[src/rtl/alu_exec_pkg.sv]
// Shared ALU control encoding and execute-stage types, also used by the ARM-op-to-ALU adapter.
// Consumed by alu_core and alu_exec_stage (optional skid buffer: EXEC_SKID_EN).
package alu_exec_pkg;

  typedef logic [3:0] alu_ctrl_t;

  localparam alu_ctrl_t ALU_ADD = 4'b0000;
  localparam alu_ctrl_t ALU_SUB = 4'b0001;
  localparam alu_ctrl_t ALU_AND = 4'b0111;
  localparam alu_ctrl_t ALU_XOR = 4'b1001;

  localparam int EXEC_WIDTH = 32;
  localparam int EXEC_RD_W  = 4;

  typedef struct packed {
    logic n;
    logic z;
    logic c;
    logic v;
  } nzcv_t;

  // Default-width beat view for neighbours that do not override WIDTH/RD_W.
  typedef struct packed {
    logic [EXEC_WIDTH-1:0] result;
    logic [EXEC_RD_W-1:0]  rd;
    logic                  wb_en;
    logic                  err;
  } exec_beat_t;

  function automatic logic is_arith(alu_ctrl_t ctrl);
    return (ctrl == ALU_ADD) || (ctrl == ALU_SUB);
  endfunction

endpackage

[src/rtl/alu_exec_stage_alu_core.sv]
// Combinational ALU datapath: result, candidate NZCV and illegal-code flag.
// Logical ops pass the previous C/V through so the caller can write NZCV uniformly.
module alu_core
  import alu_exec_pkg::*;
#(
  parameter int WIDTH = 32
) (
  input  logic [WIDTH-1:0] a_i,
  input  logic [WIDTH-1:0] b_i,
  input  alu_ctrl_t        ctrl_i,
  input  logic             prev_c_i,
  input  logic             prev_v_i,
  output logic [WIDTH-1:0] result_o,
  output nzcv_t            nzcv_o,
  output logic             err_o
);

  logic             is_sub;
  logic [WIDTH-1:0] b_op;
  logic [WIDTH:0]   sum;
  logic             ovf;

  // SUB is a + ~b + 1, so carry out is the ARM "no borrow" flag.
  assign is_sub = (ctrl_i == ALU_SUB);
  assign b_op   = is_sub ? ~b_i : b_i;
  assign sum    = {1'b0, a_i} + {1'b0, b_op} + {{WIDTH{1'b0}}, is_sub};
  assign ovf    = (a_i[WIDTH-1] == b_op[WIDTH-1]) && (sum[WIDTH-1] != a_i[WIDTH-1]);

  always_comb begin
    result_o = '0;
    nzcv_o.c = prev_c_i;
    nzcv_o.v = prev_v_i;
    err_o    = 1'b0;
    if (is_arith(ctrl_i)) begin
      result_o = sum[WIDTH-1:0];
      nzcv_o.c = sum[WIDTH];
      nzcv_o.v = ovf;
    end else begin
      case (ctrl_i)
        ALU_AND: result_o = a_i & b_i;
        ALU_XOR: result_o = a_i ^ b_i;
        default: err_o    = 1'b1;
      endcase
    end
    nzcv_o.n = result_o[WIDTH-1];
    nzcv_o.z = (result_o == '0);
  end

endmodule

[src/rtl/alu_exec_stage.sv]
// Registered ALU execute stage: NZCV flags register plus output register or, with
// EXEC_SKID_EN defined, a 2-entry skid buffer with a registered in_ready.
module alu_exec_stage
  import alu_exec_pkg::*;
#(
  parameter int WIDTH = 32,
  parameter int RD_W  = 4
) (
  input  logic             clk,
  input  logic             rst_n,
  input  logic             in_valid,
  output logic             in_ready,
  input  alu_ctrl_t        in_alu_ctrl,
  input  logic [WIDTH-1:0] in_a,
  input  logic [WIDTH-1:0] in_b,
  input  logic [RD_W-1:0]  in_rd,
  input  logic             in_wb_en,
  input  logic             in_set_flags,
  output logic             out_valid,
  input  logic             out_ready,
  output logic [WIDTH-1:0] out_result,
  output logic [RD_W-1:0]  out_rd,
  output logic             out_wb_en,
  output logic             out_err,
  output logic [3:0]       flags_nzcv
);

  typedef struct packed {
    logic [WIDTH-1:0] result;
    logic [RD_W-1:0]  rd;
    logic             wb_en;
    logic             err;
  } beat_t;

  // Handshake: a beat transfers on a rising edge where valid & ready are both high;
  // valid never depends on ready, and a presented beat stays stable until it transfers.
  logic             accept;
  logic [WIDTH-1:0] core_result;
  nzcv_t            core_nzcv;
  logic             core_err;
  nzcv_t            flags_q;
  beat_t            new_beat;
  beat_t            head_q;

  assign accept = in_valid & in_ready;

  alu_core #(.WIDTH(WIDTH)) u_core (
    .a_i      (in_a),
    .b_i      (in_b),
    .ctrl_i   (in_alu_ctrl),
    .prev_c_i (flags_q.c),
    .prev_v_i (flags_q.v),
    .result_o (core_result),
    .nzcv_o   (core_nzcv),
    .err_o    (core_err)
  );

  assign new_beat = '{result: core_result, rd: in_rd, wb_en: in_wb_en, err: core_err};

  // Flags follow program order at accept time, regardless of any output stall.
  always_ff @(posedge clk or negedge rst_n) begin
    if (!rst_n) begin
      flags_q <= '0;
    end else if (accept && in_set_flags && !core_err) begin
      flags_q <= core_nzcv;
    end
  end

  assign flags_nzcv = flags_q;

`ifdef EXEC_SKID_EN
  logic [1:0] count_q, count_d;
  beat_t      skid_q, skid_d, head_d;
  logic       in_ready_q;
  logic       pop;

  assign pop = (count_q != 2'd0) & out_ready;

  always_comb begin
    count_d = count_q;
    head_d  = head_q;
    skid_d  = skid_q;
    case ({accept, pop})
      2'b10: begin
        if (count_q == 2'd0) head_d = new_beat;
        else                 skid_d = new_beat;
        count_d = 2'(count_q + 2'd1);
      end
      2'b01: begin
        head_d  = skid_q;
        count_d = 2'(count_q - 2'd1);
      end
      // Accept is only possible below two entries, so head drains into the new beat.
      2'b11: head_d = (count_q == 2'd2) ? skid_q : new_beat;
      default: ;
    endcase
  end

  always_ff @(posedge clk or negedge rst_n) begin
    if (!rst_n) begin
      count_q    <= 2'd0;
      head_q     <= '0;
      skid_q     <= '0;
      in_ready_q <= 1'b1;
    end else begin
      count_q    <= count_d;
      head_q     <= head_d;
      skid_q     <= skid_d;
      in_ready_q <= (count_d != 2'd2);
    end
  end

  assign in_ready  = in_ready_q;
  assign out_valid = (count_q != 2'd0);
`else
  logic out_valid_q;

  always_ff @(posedge clk or negedge rst_n) begin
    if (!rst_n) begin
      out_valid_q <= 1'b0;
      head_q      <= '0;
    end else if (accept) begin
      out_valid_q <= 1'b1;
      head_q      <= new_beat;
    end else if (out_ready) begin
      out_valid_q <= 1'b0;
    end
  end

  assign in_ready  = ~out_valid_q | out_ready;
  assign out_valid = out_valid_q;
`endif

  assign out_result = head_q.result;
  assign out_rd     = head_q.rd;
  assign out_wb_en  = head_q.wb_en;
  assign out_err    = head_q.err;

endmodule

[config.mk]
export PLATFORM = ihp-sg13g2
export DESIGN_NAME = alu_exec_stage
export DESIGN_NICKNAME = d
export VERILOG_FILES = /design/src/rtl/alu_exec_pkg.sv /design/src/rtl/alu_exec_stage_alu_core.sv /design/src/rtl/alu_exec_stage.sv
export SDC_FILE = /design/constraint.sdc
export NUM_CORES = 1
export LEC_CHECK = 0
export ABC_AREA = 1
export BUFFER_PORTS_ARGS = -buffer_cell sg13g2_buf_2
export CAP_MARGIN = 30
export CORE_UTILIZATION = 50
export CTS_BUF_LIST = sg13g2_buf_8
export CTS_CLUSTER_DIAMETER = 200
export DETAILED_ROUTE_END_ITERATION = 16
export PLACE_DENSITY = 0.86
export SETUP_SLACK_MARGIN = 0.3
export SYNTH_ARGS = -nofsm -noshare
export SYNTH_HDL_FRONTEND = slang
export SYNTH_SLANG_ARGS = --single-unit
[constraint.sdc]
create_clock -name clk -period 7.2 [get_ports clk]
set_input_delay 0.72 -clock clk [delete_from_list [all_inputs] [get_ports clk]]
set_output_delay 0.72 -clock clk [all_outputs]
set_load 0.01 [all_outputs]
---- Word-level counts from Yosys, hierarchy flattened ----
Index checks and enable logic that the tools add are counted.
word-level totals
  bits in registers ....................... 43
  RAM bits ................................ 0
  logic and storage cells ................. 39
  memories ................................ 0
  memory bits (read-only) ................. 0
  latch bits .............................. 0
  input port bits ......................... 78
cells by class
  divide/modulo/power cells ............... 0
  add/sub/neg operators ................... 2
  multipliers ............................. 0
  shift operators ......................... 0
  bitwise operators ....................... 6
  order comparisons ....................... 0
  multiplexer cells ....................... 7
  equality and inequality tests ........... 5
  reduce and logical (&&, ||, !) cells .... 10
operators by type and width
  cell                                           count
  2-to-1 mux 32 bit                              2
  case mux 32 bit (2 select lines)               1
  adder 32 x 32 -> 33 bit                        1
  adder 33 x 1 -> 33 bit                         1
  AND 32 bit                                     1
  zero test 32 bit                               1
  NOT 32 bit                                     1
  XOR 32 bit                                     1
  == test 4 x 1 -> 1 bit, second input constant  1
  == test 4 x 3 -> 1 bit, second input constant  1
  == test 4 bit, second input constant           1
  zero test 4 bit                                1
  2-to-1 mux 1 bit                               4
  logical AND 1 bit                              3
  AND reduction 2 bit                            1
  nonzero test 2 bit                             1
  OR reduction 2 bit                             1
  AND 1 bit                                      1
  == test 1 bit                                  1
  zero test 1 bit                                1
  logical OR 1 bit                               1
  != test 1 bit                                  1
  NOT 1 bit                                      1
  OR 1 bit                                       1

---- Logic depth before layout (Yosys ltp) ----
Gate-level depths: netlist (run 1).
  word-level depth ........................ 7
  depth in mapped cells ................... 42
  gate-level depth less buffers ........... 42

---- Cells and area by module ----
Synthesis (run 1) repeated with hierarchy kept, for this count alone.
unflattened totals
  cell total of the unflattened synthesis .. 742
  area total of the unflattened synthesis .. 8123.0 um^2
modules (own cells, without submodules)
  module          area an instance (um^2)  cells an instance  instances
  alu_core        4746.4                   556                1
  alu_exec_stage  3376.6                   186                1

---- Least setup slack after synthesis (run 1) ----
Ideal clock, no wire load.
  kind .................................... input-to-reg
  start ................................... input in_alu_ctrl[2]
  end ..................................... register head_q, in the netlist out_result[31]
  stages .................................. 39
  setup slack ............................. 3623 ps
  required time ........................... 7082 ps
  data arrival time ....................... 3459 ps
  setup time .............................. 118 ps
  path through ............................ nor2_2 > nand2_2 > xnor2_1 > xnor2_1 > o21ai_1 > nand2_2 > nand2_2 > nand3_1 > nand2_1 > nand3_1 > nand2_2 > nand3_1 > nand2_2 > nand3_1 > nand2_1 > nand3_1 > nand2_2 > nand3_1 > [3 not listed] > nand3_1 > nand2_2 > nand3_1 > nand2_2 > nand3_1 > nand2_2 > nand3_1 > nand2_2 > nand3_1 > nand2_1 > nand2_2 > nand2_2 > nand2_2 > nand2_2 > nand3_1 > nand2_2 > nand2_2 > nand2_2
between the ends
  longest elaborated chain between the ends .. 5
  elaborated cells between the ends (all ways) .. 10
  classes of those cells .................. 2 x add/sub; 3 x eq/ne; 3 x mux; 2 x reduce/logical
RTL lines
  item                     RTL line                                           RTL
  start, declared          alu_exec_stage.sv:13                               input alu_ctrl_t in_alu_ctrl,
  == test 4 x 1 -> 1 bit   alu_exec_pkg.sv:31, alu_exec_stage_alu_core.sv:24
  2-to-1 mux 32 bit        alu_exec_stage_alu_core.sv:25                      assign b_op = is_sub ? ~b_i : b_i;
  adder 32 x 32 -> 33 bit  alu_exec_stage_alu_core.sv:26                      assign sum = {1'b0, a_i} + {1'b0, b_op} + {{WIDTH{1'b0}}, is_sub};
  adder 33 x 1 -> 33 bit   alu_exec_stage_alu_core.sv:26
  2-to-1 mux 32 bit *      alu_exec_stage_alu_core.sv:34                      if (is_arith(ctrl_i)) begin
  end signal, assigned     alu_exec_stage.sv:124                              head_q <= new_beat;
  end, declared            alu_exec_stage.sv:43                               beat_t head_q;
Mark *: on every way between the ends. The rest lies on a longest branch, timed or not.
A chain may end at the register's enable or synchronous reset.

---- Worst setup path after layout (run 1) ----
  start ................................... input in_alu_ctrl[2]
  end ..................................... register flags_q, in the netlist flags_nzcv[2]
between the ends
  longest elaborated chain between the ends .. 6
  elaborated cells between the ends (all ways) .. 16
  classes of those cells .................. 2 x add/sub; 3 x eq/ne; 5 x mux; 6 x reduce/logical
RTL lines
  item                                                         RTL line                                                      RTL
  == test 4 x 1 -> 1 bit, or another cell as far along         alu_exec_pkg.sv:31, alu_exec_stage_alu_core.sv:24
  2-to-1 mux 32 bit or OR reduction 2 bit (tied branches)      -
  adder 32 x 32 -> 33 bit or 2-to-1 mux 1 bit (tied branches)  alu_exec_stage_alu_core.sv:26, alu_exec_stage_alu_core.sv:39
  adder 33 x 1 -> 33 bit or 2-to-1 mux 1 bit (tied branches)   alu_exec_stage_alu_core.sv:26, alu_exec_stage_alu_core.sv:34
  2-to-1 mux 32 bit or zero test 1 bit (tied branches)         alu_exec_stage_alu_core.sv:34, alu_exec_stage.sv:64
  zero test 32 bit or logical AND 1 bit (tied branches)        alu_exec_stage_alu_core.sv:46, alu_exec_stage.sv:64
  end signal, assigned                                         alu_exec_stage.sv:65                                          flags_q <= core_nzcv;
  end, declared                                                alu_exec_stage.sv:41                                          nzcv_t flags_q;
Several ways; a longest one is shown, not always the timed one.

==> results of run 1 <==
==> worst min-delay path, cell delays in order (launching register included) <==
cell and delay [ps]:
dfrbpq_1 180, nand2_1 40, nand2_1 50
==> cell families (layout without fill, tap and decap cells) <==
kind of cell / after synthesis / in the layout / share of synthesized area (%)
mux: 29 / 29 / 6.95
compound gates: 122 / 122 / 14.8
buf+inv: 68 / 211 / 5.53
xor+xnor: 31 / 31 / 5.94
flops: 43 / 43 / 27.8
simple gates: 357 / 357 / 39.0
==> registers in the layout, summed over array words and instances (netlist names) <==
register / count
out_valid: 1
out_result: 32
flags_nzcv: 4
out_wb_en: 1
out_rd: 4
out_err: 1
==> path summary, 6_finish.rpt <==
path                                start             end  slack [ps]  cells after the start
min                         flags_nzcv[2]   flags_nzcv[2]         300                      2
min in group asynchronous           rst_n   flags_nzcv[2]         740                      1
max                        in_alu_ctrl[2]   flags_nzcv[2]        2910                     41
max reg2reg                     out_valid   flags_nzcv[2]        4450                     25
min reg2reg                 flags_nzcv[2]   flags_nzcv[2]         300                      2
max in group asynchronous           rst_n  out_result[11]        5730                      4
==> layout make-up <==
cell class,instances,area [um^2]
inverter,48,263
clock buffer,9,212
multi-input combinational,539,5050
timing repair buffer,149,1300
clock inverter,5,27.2
fill,818,5850
sequential,43,2110
==> cells in the final DEF, fill, tap and decap left out, drive strengths merged <==
master and instances:
or3 1, nand3b 3, nand2 154, a21oi 35, dfrbpq 43, a21o 2
and2 5, nand4 2, nor2 105, inv 53, o21ai 85, xor2 29
nor2b 31, nor4 3, mux2 29, nand2b 7, nor3 3, nand3 41
buf 158, or4 2, xnor2 2
==> stage by stage <==
step	hold slack [ps]	std cells	area, um^2	setup slack (ps)
5_1_grt	329	793	8960	2420
3_3_place_gp	279	779	8720	3030
3_5_place_dp	294	779	8720	2800
2_1_floorplan	269	650	7570	3620
4_1_cts	306	793	8960	2970
6_report	301	793	8960	2910
==> per-layer routing <==
metal / vias up / GRT usage (%)
Metal1: 2433 / -
Metal2: 2079 / 25.3
Metal3: 170 / 14.6
Metal4: 0 / 0.293
Metal5: - / 0
==> power groups by stage <==
stage	registers, W	logic (W)	clock network, W
after floorplan	0.000392	0.000115	0
after global placement	0.000386	0.000194	0
after CTS	0.000385	0.000203	0.000167
final	0.000385	0.000204	0.000164
after global routing	0.000388	0.000225	0.000178
after detailed placement	0.000388	0.000202	0
==> flow_summary.ini, run 1 <==
[status]
outcome = finished clean

[grt]
grt_max_degree = 9
grt_overflow_total = 0
grt_usage_pct = 9.76
grt_pass1_wl_mm = 28.5
antenna_found_initial = 0
grt_pass1_vias = 4712

[synth]
synthTopCellsByArea = dfrbpq_1, nand2_1, o21ai_1
synth_most_common_cell = nand2_1
ys_top_cells_by_count = nand2_1, nor2_1, o21ai_1
yosysWarnings = 1
synth_cell_types = 28
synth_top_cell_area_share_pct = 27.8
syn-num-nets = 728
syn_area_um2 = 7570
syn_avg_cell_area_um2 = 11.7
ys_seq_area_share_pct = 27.8
ys.flop_type = dfrbpq_1
syn_inst = 650
ys_ff_latch = 43
synth.largest_area_cell = dfrbpq_1

[sta]
finalHoldViolCount = 0
rsz0062_at_grt = false
maxSlewHeadroom_pct = 80.4
layout_min_cycle_time_ps = 4290
drv_fanout = 0
worst_pin_slew_ps = 492
setup_viol = 0
clock.fmax_ghz = 0.233
finClkSkew_ps = 4.86
slew_viol_final = 0
fin_setup_tns_ps = 0
fin_crit_sh_pct = 59.6

[power_and_ir_drop]
pwr-share-comb_pct = 27.1
net-switching-power_w = 0.000198
p_per_area_nw_per_um2 = 84.2
p_int_w = 0.000555
power.share.clock_pct = 21.8
leakage_nw = 416
switching_share_pct = 26.3
max-vdd-ir-drop_v = 0.00452
p_seq_share_pct = 51.1
fin_total_pwr_w = 0.000754

[cts]
clkTransAtPathRegs_ps = 30
cts_buffers = 9
cts_max_level = 3
postCtsSetupBuffers = 0
clk_latency_ps = 180
root_buffer = buf_8
cts_sinks = 43
cts-resized-gates = 0
clockBufferDepth = 2
cts_hold_buf = 0
cts_tree = built

[routing]
wl_metal4_um = 880
viasPerCell = 5.90
vias = 4682
wl_metal2_mm = 9.53
wl_per_cell_um = 22.5
drc = 0
highest_layer = Metal4
drt-initial-drc-count = 485
drt_wl_total_mm = 17.9
wl_metal3_mm = 7.45
drt_pass1_iterations = 5
drtAntennaViolNets = 0

[finish]
drive_gt1_share_pct = 21.8
post-route-util_pct = 60.5
antenna_cells = 0
fin_nets = 868
syn2layout_area_growth_pct = 18.3

[placed_design]
gp_congestion = 0.513
dp_hpwl_mm = 15.0
port_buffers = 121

[worst_setup_path]
cp_slowest_stage_delay_ps = 190
end_kind = flip-flop
crit_arrival_ps = 4360
cp.required_ps = 7260
crit_family = simple AND/OR/NAND/NOR gates
critPathSlowestCell = buf_1
critPathMaxFanout = 7
cp_num_buf_inv = 2
crit_type = primary input to flip-flop
cp-start-kind = primary input

[die]
initial_core_util_pct = 51.2
fp.dieH_um = 158
core_area_um2 = 14800
nWellTaps = 0
die_width_um = 158
ios = 122
die-area_um2 = 25000
row_count = 32

[hold_path]
hp-class = flip-flop to flip-flop

[job]
max_cap_viol_count = 0
Note: power is estimated with default switching activity, not from simulation.
==> run 2, diff against run 1 <==
--- a/config.mk
+++ b/config.mk
@@ -12,7 +12,7 @@
 export CTS_BUF_LIST = sg13g2_buf_8
 export CTS_CLUSTER_DIAMETER = 200
 export DETAILED_ROUTE_END_ITERATION = 16
-export PLACE_DENSITY = 0.86
+export PLACE_DENSITY = 0.89
 export SETUP_SLACK_MARGIN = 0.3
 export SYNTH_ARGS = -nofsm -noshare
 export SYNTH_HDL_FRONTEND = slang
==> constraint.sdc (replaced) <==
create_clock -name clk -period 3.5 [get_ports clk]
set_input_delay 0.35 -clock clk [delete_from_list [all_inputs] [get_ports clk]]
set_output_delay 0.35 -clock clk [all_outputs]
set_load 0.01 [all_outputs]
==> run 2 against run 1 <==
Compared with the run above: the flow now finishes with violations (negative setup slack); non-clock buffer count grew 204; via count rose by 31%; first-iteration DRC count increased by 42%; hold slack lost 8.3 ps; count of clock-buffer cells in the layout unchanged; largest power group unchanged.
==> flow_summary.ini, run 2 (synthesized netlist as in run 1, its figures left out) <==
[routing]
viasPerCell = 6.16
drc = 0
wl_metal4_mm = 3.26
drtAntennaViolNets = 0
drt-initial-drc-count = 689
vias = 6144
wl_metal2_mm = 12.0
wl_per_cell_um = 24.8
drt_wl_total_mm = 24.7
drt_pass1_iterations = 5
wl_metal3_mm = 9.38
highest_layer = Metal5

[cts]
clkTransAtPathRegs_ps = 30
cts_tree = built
clk_latency_ps = 180
clockBufferDepth = 2
cts_hold_buf = 0
root_buffer = buf_8
cts_sinks = 43
cts_max_level = 3
cts_buffers = 9

[sta]
rsz0062_at_grt = true
drv_fanout = 0
finalHoldViolCount = 0
fin_crit_sh_pct = 114
setup_viol = 12
clock.fmax_ghz = 0.250
finClkSkew_ps = 6.06
worst_pin_slew_ps = 274
setup_slack_ps = -504
slew_viol_final = 0
layout_min_cycle_time_ps = 4000
maxSlewHeadroom_pct = 89.1

[die]
die_width_um = 158
nWellTaps = 0
fp.dieH_um = 158
row_count = 32
die-area_um2 = 25000
initial_core_util_pct = 51.2
core_area_um2 = 14800
ios = 122

[hold_path]
hp-class = flip-flop to flip-flop

[placed_design]
gp_congestion = 0.544
dp_hpwl_mm = 15.9
port_buffers = 121
postPlaceCellArea_um2 = 8910

[worst_setup_path]
end_kind = flip-flop
crit_arrival_ps = 4070
cp.required_ps = 3560
crit_type = primary input to flip-flop
critPathSlowestCell = xnor2_1
critPathMaxFanout = 5
crit_top_cell = nand2_2
cp_slowest_stage_delay_ps = 210
cp-start-kind = primary input

[power_and_ir_drop]
p_per_area_nw_per_um2 = 161
power.share.clock_pct = 20.2
max-vdd-ir-drop_v = 0.00712
p_seq_share_pct = 46.1
net-switching-power_w = 0.000492
switching_share_pct = 28.6
pwr-share-comb_pct = 33.7
p_int_w = 0.00123
leakage_nw = 338

[finish]
final_cell_mix = buf_1, buf_2, nand2_1
fill_cells = 676
syn2layout_area_growth_pct = 41.3
post-route-util_pct = 72.3
drive_gt1_share_pct = 20.2
final_cell_area_um2 = 10700
largest_register_ff_count = 32
fin_nets = 1072
antenna_cells = 0
mostFrequentLayoutCell = buf_1

[job]
max_cap_viol_count = 0

[grt]
grt_pass1_wl_mm = 35.7
grt_usage_pct = 12.3
grt_pass1_vias = 5655
grt_overflow_total = 0
antenna_found_initial = 0
grt_max_degree = 9

[status]
outcome = complete, but fails checks
failed_checks = negative setup slack
## run 2: cell types whose count changed in the layout (fill, tap and decap cells not counted), moves of 2 or more
cell / before / now
nor4_1: 3 / 1
a21oi_1: 34 / 25
buf_1: 28 / 229
nor2_1: 102 / 99
nand2_1: 119 / 110
nor2_2: 3 / 6
a21oi_2: 1 / 10
nor4_2: 0 / 2
nand2_2: 35 / 44
buf_16: 0 / 3
## run 2: area by class of cell
type | instances | area, um^2 | share of cell area, %
repair buffers | 353 | 2910 | 27.2
clock inverters | 5 | 27.2 | 0.254
clock buffers | 9 | 212 | 1.98
flip-flops and latches | 43 | 2110 | 19.7
inverters | 48 | 274 | 2.56
multi-input cells | 539 | 5170 | 48.3
## run 2: layer usage
layer   vias to the layer above  global-route usage, %
Metal3                      539                   16.9
Metal1                     2840                      -
Metal5                        -                      0
Metal2                     2757                   32.7
Metal4                        8                   1.56
## run 2: repair_timing
item | CTS | global route
endpoints found under the setup margin | 10 | 20
gates resized for setup | 15 | 21
setup buffers | 143 | 35
pin swaps | 14 | 23
## run 2: worst paths after layout
check	startpoint	end	slack, ps	cells after the start
max reg2reg	out_valid	flags_nzcv[2]	630	25
max in group asynchronous	rst_n	out_result[19]	2310	4
min	flags_nzcv[0]	flags_nzcv[0]	290	2
min in group asynchronous	rst_n	flags_nzcv[1]	390	1
min reg2reg	flags_nzcv[0]	flags_nzcv[0]	290	2
max	in_alu_ctrl[2]	flags_nzcv[2]	-500	41
## run 2: power groups by stage
stage	combinational, W	clock (W)	sequential, W
2_1_floorplan	0.000237	0	0.000807
3_3_place_gp	0.000406	0	0.000793
3_5_place_dp	0.000426	0	0.000797
4_1_cts	0.000509	0.000346	0.000792
5_1_grt	0.000625	0.000370	0.000799
6_report	0.000580	0.000346	0.000792
## run 2: stage by stage
step	hold WS [ps]	TNS (ps)	setup slack (ps)	instances	power [W]
after floorplan	269	0	293	650	0.00104
after global placement	278	-26.4	-26.4	805	0.00120
after detailed placement	287	-1230	-225	805	0.00122
after CTS	295	0	69.3	962	0.00165
after global routing	308	-6310	-708	997	0.00179
final	293	-3590	-504	997	0.00172
## run 2: worst max-delay path: cells and delay by family
| kind | cells | cell delay, ps |
|---|---|---|
| and+or+nand+nor | 36 | 3050 |
| xor gates and xnor gates | 2 | 390 |
| buffers and inverters | 2 | 160 |
| AOI/OAI and AO/OA | 1 | 100 |
==> run 3, diff against run 2 <==
--- a/config.mk
+++ b/config.mk
@@ -8,12 +8,14 @@
 export ABC_AREA = 1
 export BUFFER_PORTS_ARGS = -buffer_cell sg13g2_buf_2
 export CAP_MARGIN = 30
-export CORE_UTILIZATION = 50
+export CORE_ASPECT_RATIO = 0.9
+export CORE_UTILIZATION = 51
 export CTS_BUF_LIST = sg13g2_buf_8
 export CTS_CLUSTER_DIAMETER = 200
 export DETAILED_ROUTE_END_ITERATION = 16
-export PLACE_DENSITY = 0.89
+export PLACE_DENSITY = 0.91
 export SETUP_SLACK_MARGIN = 0.3
 export SYNTH_ARGS = -nofsm -noshare
 export SYNTH_HDL_FRONTEND = slang
 export SYNTH_SLANG_ARGS = --single-unit
+export TNS_END_PERCENT = 50
==> run 3 against run 2 <==
Compared with the run above: the flow still finishes with violations (negative setup slack); first-iteration DRC count is 26% lower; final area up 0.66%; final cell count is 1.6% higher; sequential share of layout area down 0.13 points; worst setup slack better by 210 ps; highest routed layer unchanged.
==> flow_summary.ini, run 3 (synthesized netlist as in run 1, its figures left out) <==
[status]
outcome = complete, but fails checks
failed_checks = negative setup slack

[die]
row_count = 30
nWellTaps = 0
ios = 122
core_area_um2 = 14500
fp.dieH_um = 151
die_width_um = 163
initial_core_util_pct = 52.1
die-area_um2 = 24600

[cts]
cts_tree = built
cts_hold_buf = 0
cts_buffers = 9
clk_latency_ps = 180
cts_sinks = 43
clkTransAtPathRegs_ps = 30
clockBufferDepth = 2
root_buffer = buf_8
cts_max_level = 3

[routing]
viasPerCell = 5.81
wl_per_cell_um = 23.0
drt-initial-drc-count = 512
wl_metal4_mm = 3.14
drt_pass1_iterations = 4
drc = 0
wl_metal3_mm = 8.47
vias = 5890
drtAntennaViolNets = 0
wl_metal2_mm = 11.6
drt_wl_total_mm = 23.3

[placed_design]
port_buffers = 121
gp_congestion = 0.558
dp.cells = 811
dp_hpwl_mm = 14.2

[finish]
stdcell_count = 1013
syn2layout_area_growth_pct = 42.2
mostFrequentLayoutCell = buf_1
post-route-util_pct = 74.1
fin_nets = 1088
final_cell_mix = buf_1, buf_2, nand2_1
drive_gt1_share_pct = 20.2
largest_register_ff_count = 32
antenna_cells = 0

[grt]
grt_usage_pct = 12.4
grt_pass1_vias = 5515
antenna_found_initial = 0
grt_max_degree = 9
grt_pass1_wl_mm = 34.9
grt_overflow_total = 0

[job]
max_cap_viol_count = 0

[sta]
layout_min_cycle_time_ps = 3800
finalHoldViolCount = 0
setup_slack_ps = -298
clock.fmax_ghz = 0.263
fin_crit_sh_pct = 109
drv_fanout = 0
fin_setup_tns_ps = -1750
rsz0062_at_grt = true
maxSlewHeadroom_pct = 80.6
worst_pin_slew_ps = 486
finClkSkew_ps = 4.15
slew_viol_final = 0
setup_viol = 10

[hold_path]
hp-class = flip-flop to flip-flop

[worst_setup_path]
r2r-start = out_valid
timing.rr.end = flags_nzcv[2]
crit_start = in_alu_ctrl[1]
end_kind = flip-flop
cp_slowest_stage_delay_ps = 180
reg2reg_depth = 25
cp.required_ps = 3560
crit_type = primary input to flip-flop
crit_top_cell = nand2_2
critPathSlowestCell = o21ai_1
rrSetupSlack_ps = 890
critPathMaxFanout = 5
crit_arrival_ps = 3860
cp-start-kind = primary input
endpoint = flags_nzcv[2]

[power_and_ir_drop]
leakage_nw = 312
p_per_area_nw_per_um2 = 157
max-vdd-ir-drop_v = 0.00269
-- run 3: power breakdown --
| part | internal, W | switching [W] |
|---|---|---|
| combinational | 0.000265 | 0.000294 |
| sequential | 0.000765 | 0.0000295 |
| clock | 0.000194 | 0.000146 |
| total | 0.00122 | 0.000469 |
-- run 3: what timing repair did --
| item | 4_1_cts | 5_1_grt |
|---|---|---|
| endpoints found under the setup margin | 8 | 19 |
| pin swaps | 13 | 15 |
| setup buffers | 172 | 16 |
| resized for setup | 14 | 24 |
-- run 3: area by class of cell --
class	count	area [um^2]
Clock inverter	5	27.2
Sequential cell	43	2110
Multi-Input combinational cell	539	5170
Fill cell	674	3760
Timing Repair Buffer	369	2980
Inverter	48	274
Clock buffer	9	212
-- run 3: routing by layer --
metal	global-route usage, %	part of all wire [%]	vias to the layer above
Metal3	16.1	36	456
Metal4	2.79	13	6
Metal5	0	0.19	-
Metal2	33.4	50	2559
Metal1	-	-	2869
-- run 3: worst min path at each step --
stage	depth (start not counted)	slack, ps	endpoint	startpoint
floorplan	2	270	flags_nzcv[0]	flags_nzcv[0]
global placement	2	280	out_err	out_err
detailed placement	2	290	flags_nzcv[0]	flags_nzcv[0]
CTS	2	300	flags_nzcv[0]	flags_nzcv[0]
global route	2	330	out_result[31]	out_result[31]
finish	2	300	flags_nzcv[2]	flags_nzcv[2]
-- run 3: through the flow --
step | worst slack (ps) | power [W] | instance area, um^2 | hold WS (ps)
3_3_place_gp | -59.2 | 0.00120 | 8950 | 276
4_1_cts | 94.1 | 0.00164 | 10500 | 301
6_report | -298 | 0.00169 | 10800 | 304
3_5_place_dp | -155 | 0.00122 | 8950 | 290
2_1_floorplan | 293 | 0.00104 | 7570 | 269
5_1_grt | -525 | 0.00178 | 10800 | 327
-- run 3: critical path, delay by kind of cell --
kind / cells / cell delay, ps
simple gates: 34 / 2740
compound gates: 3 / 430
buf+inv: 4 / 320
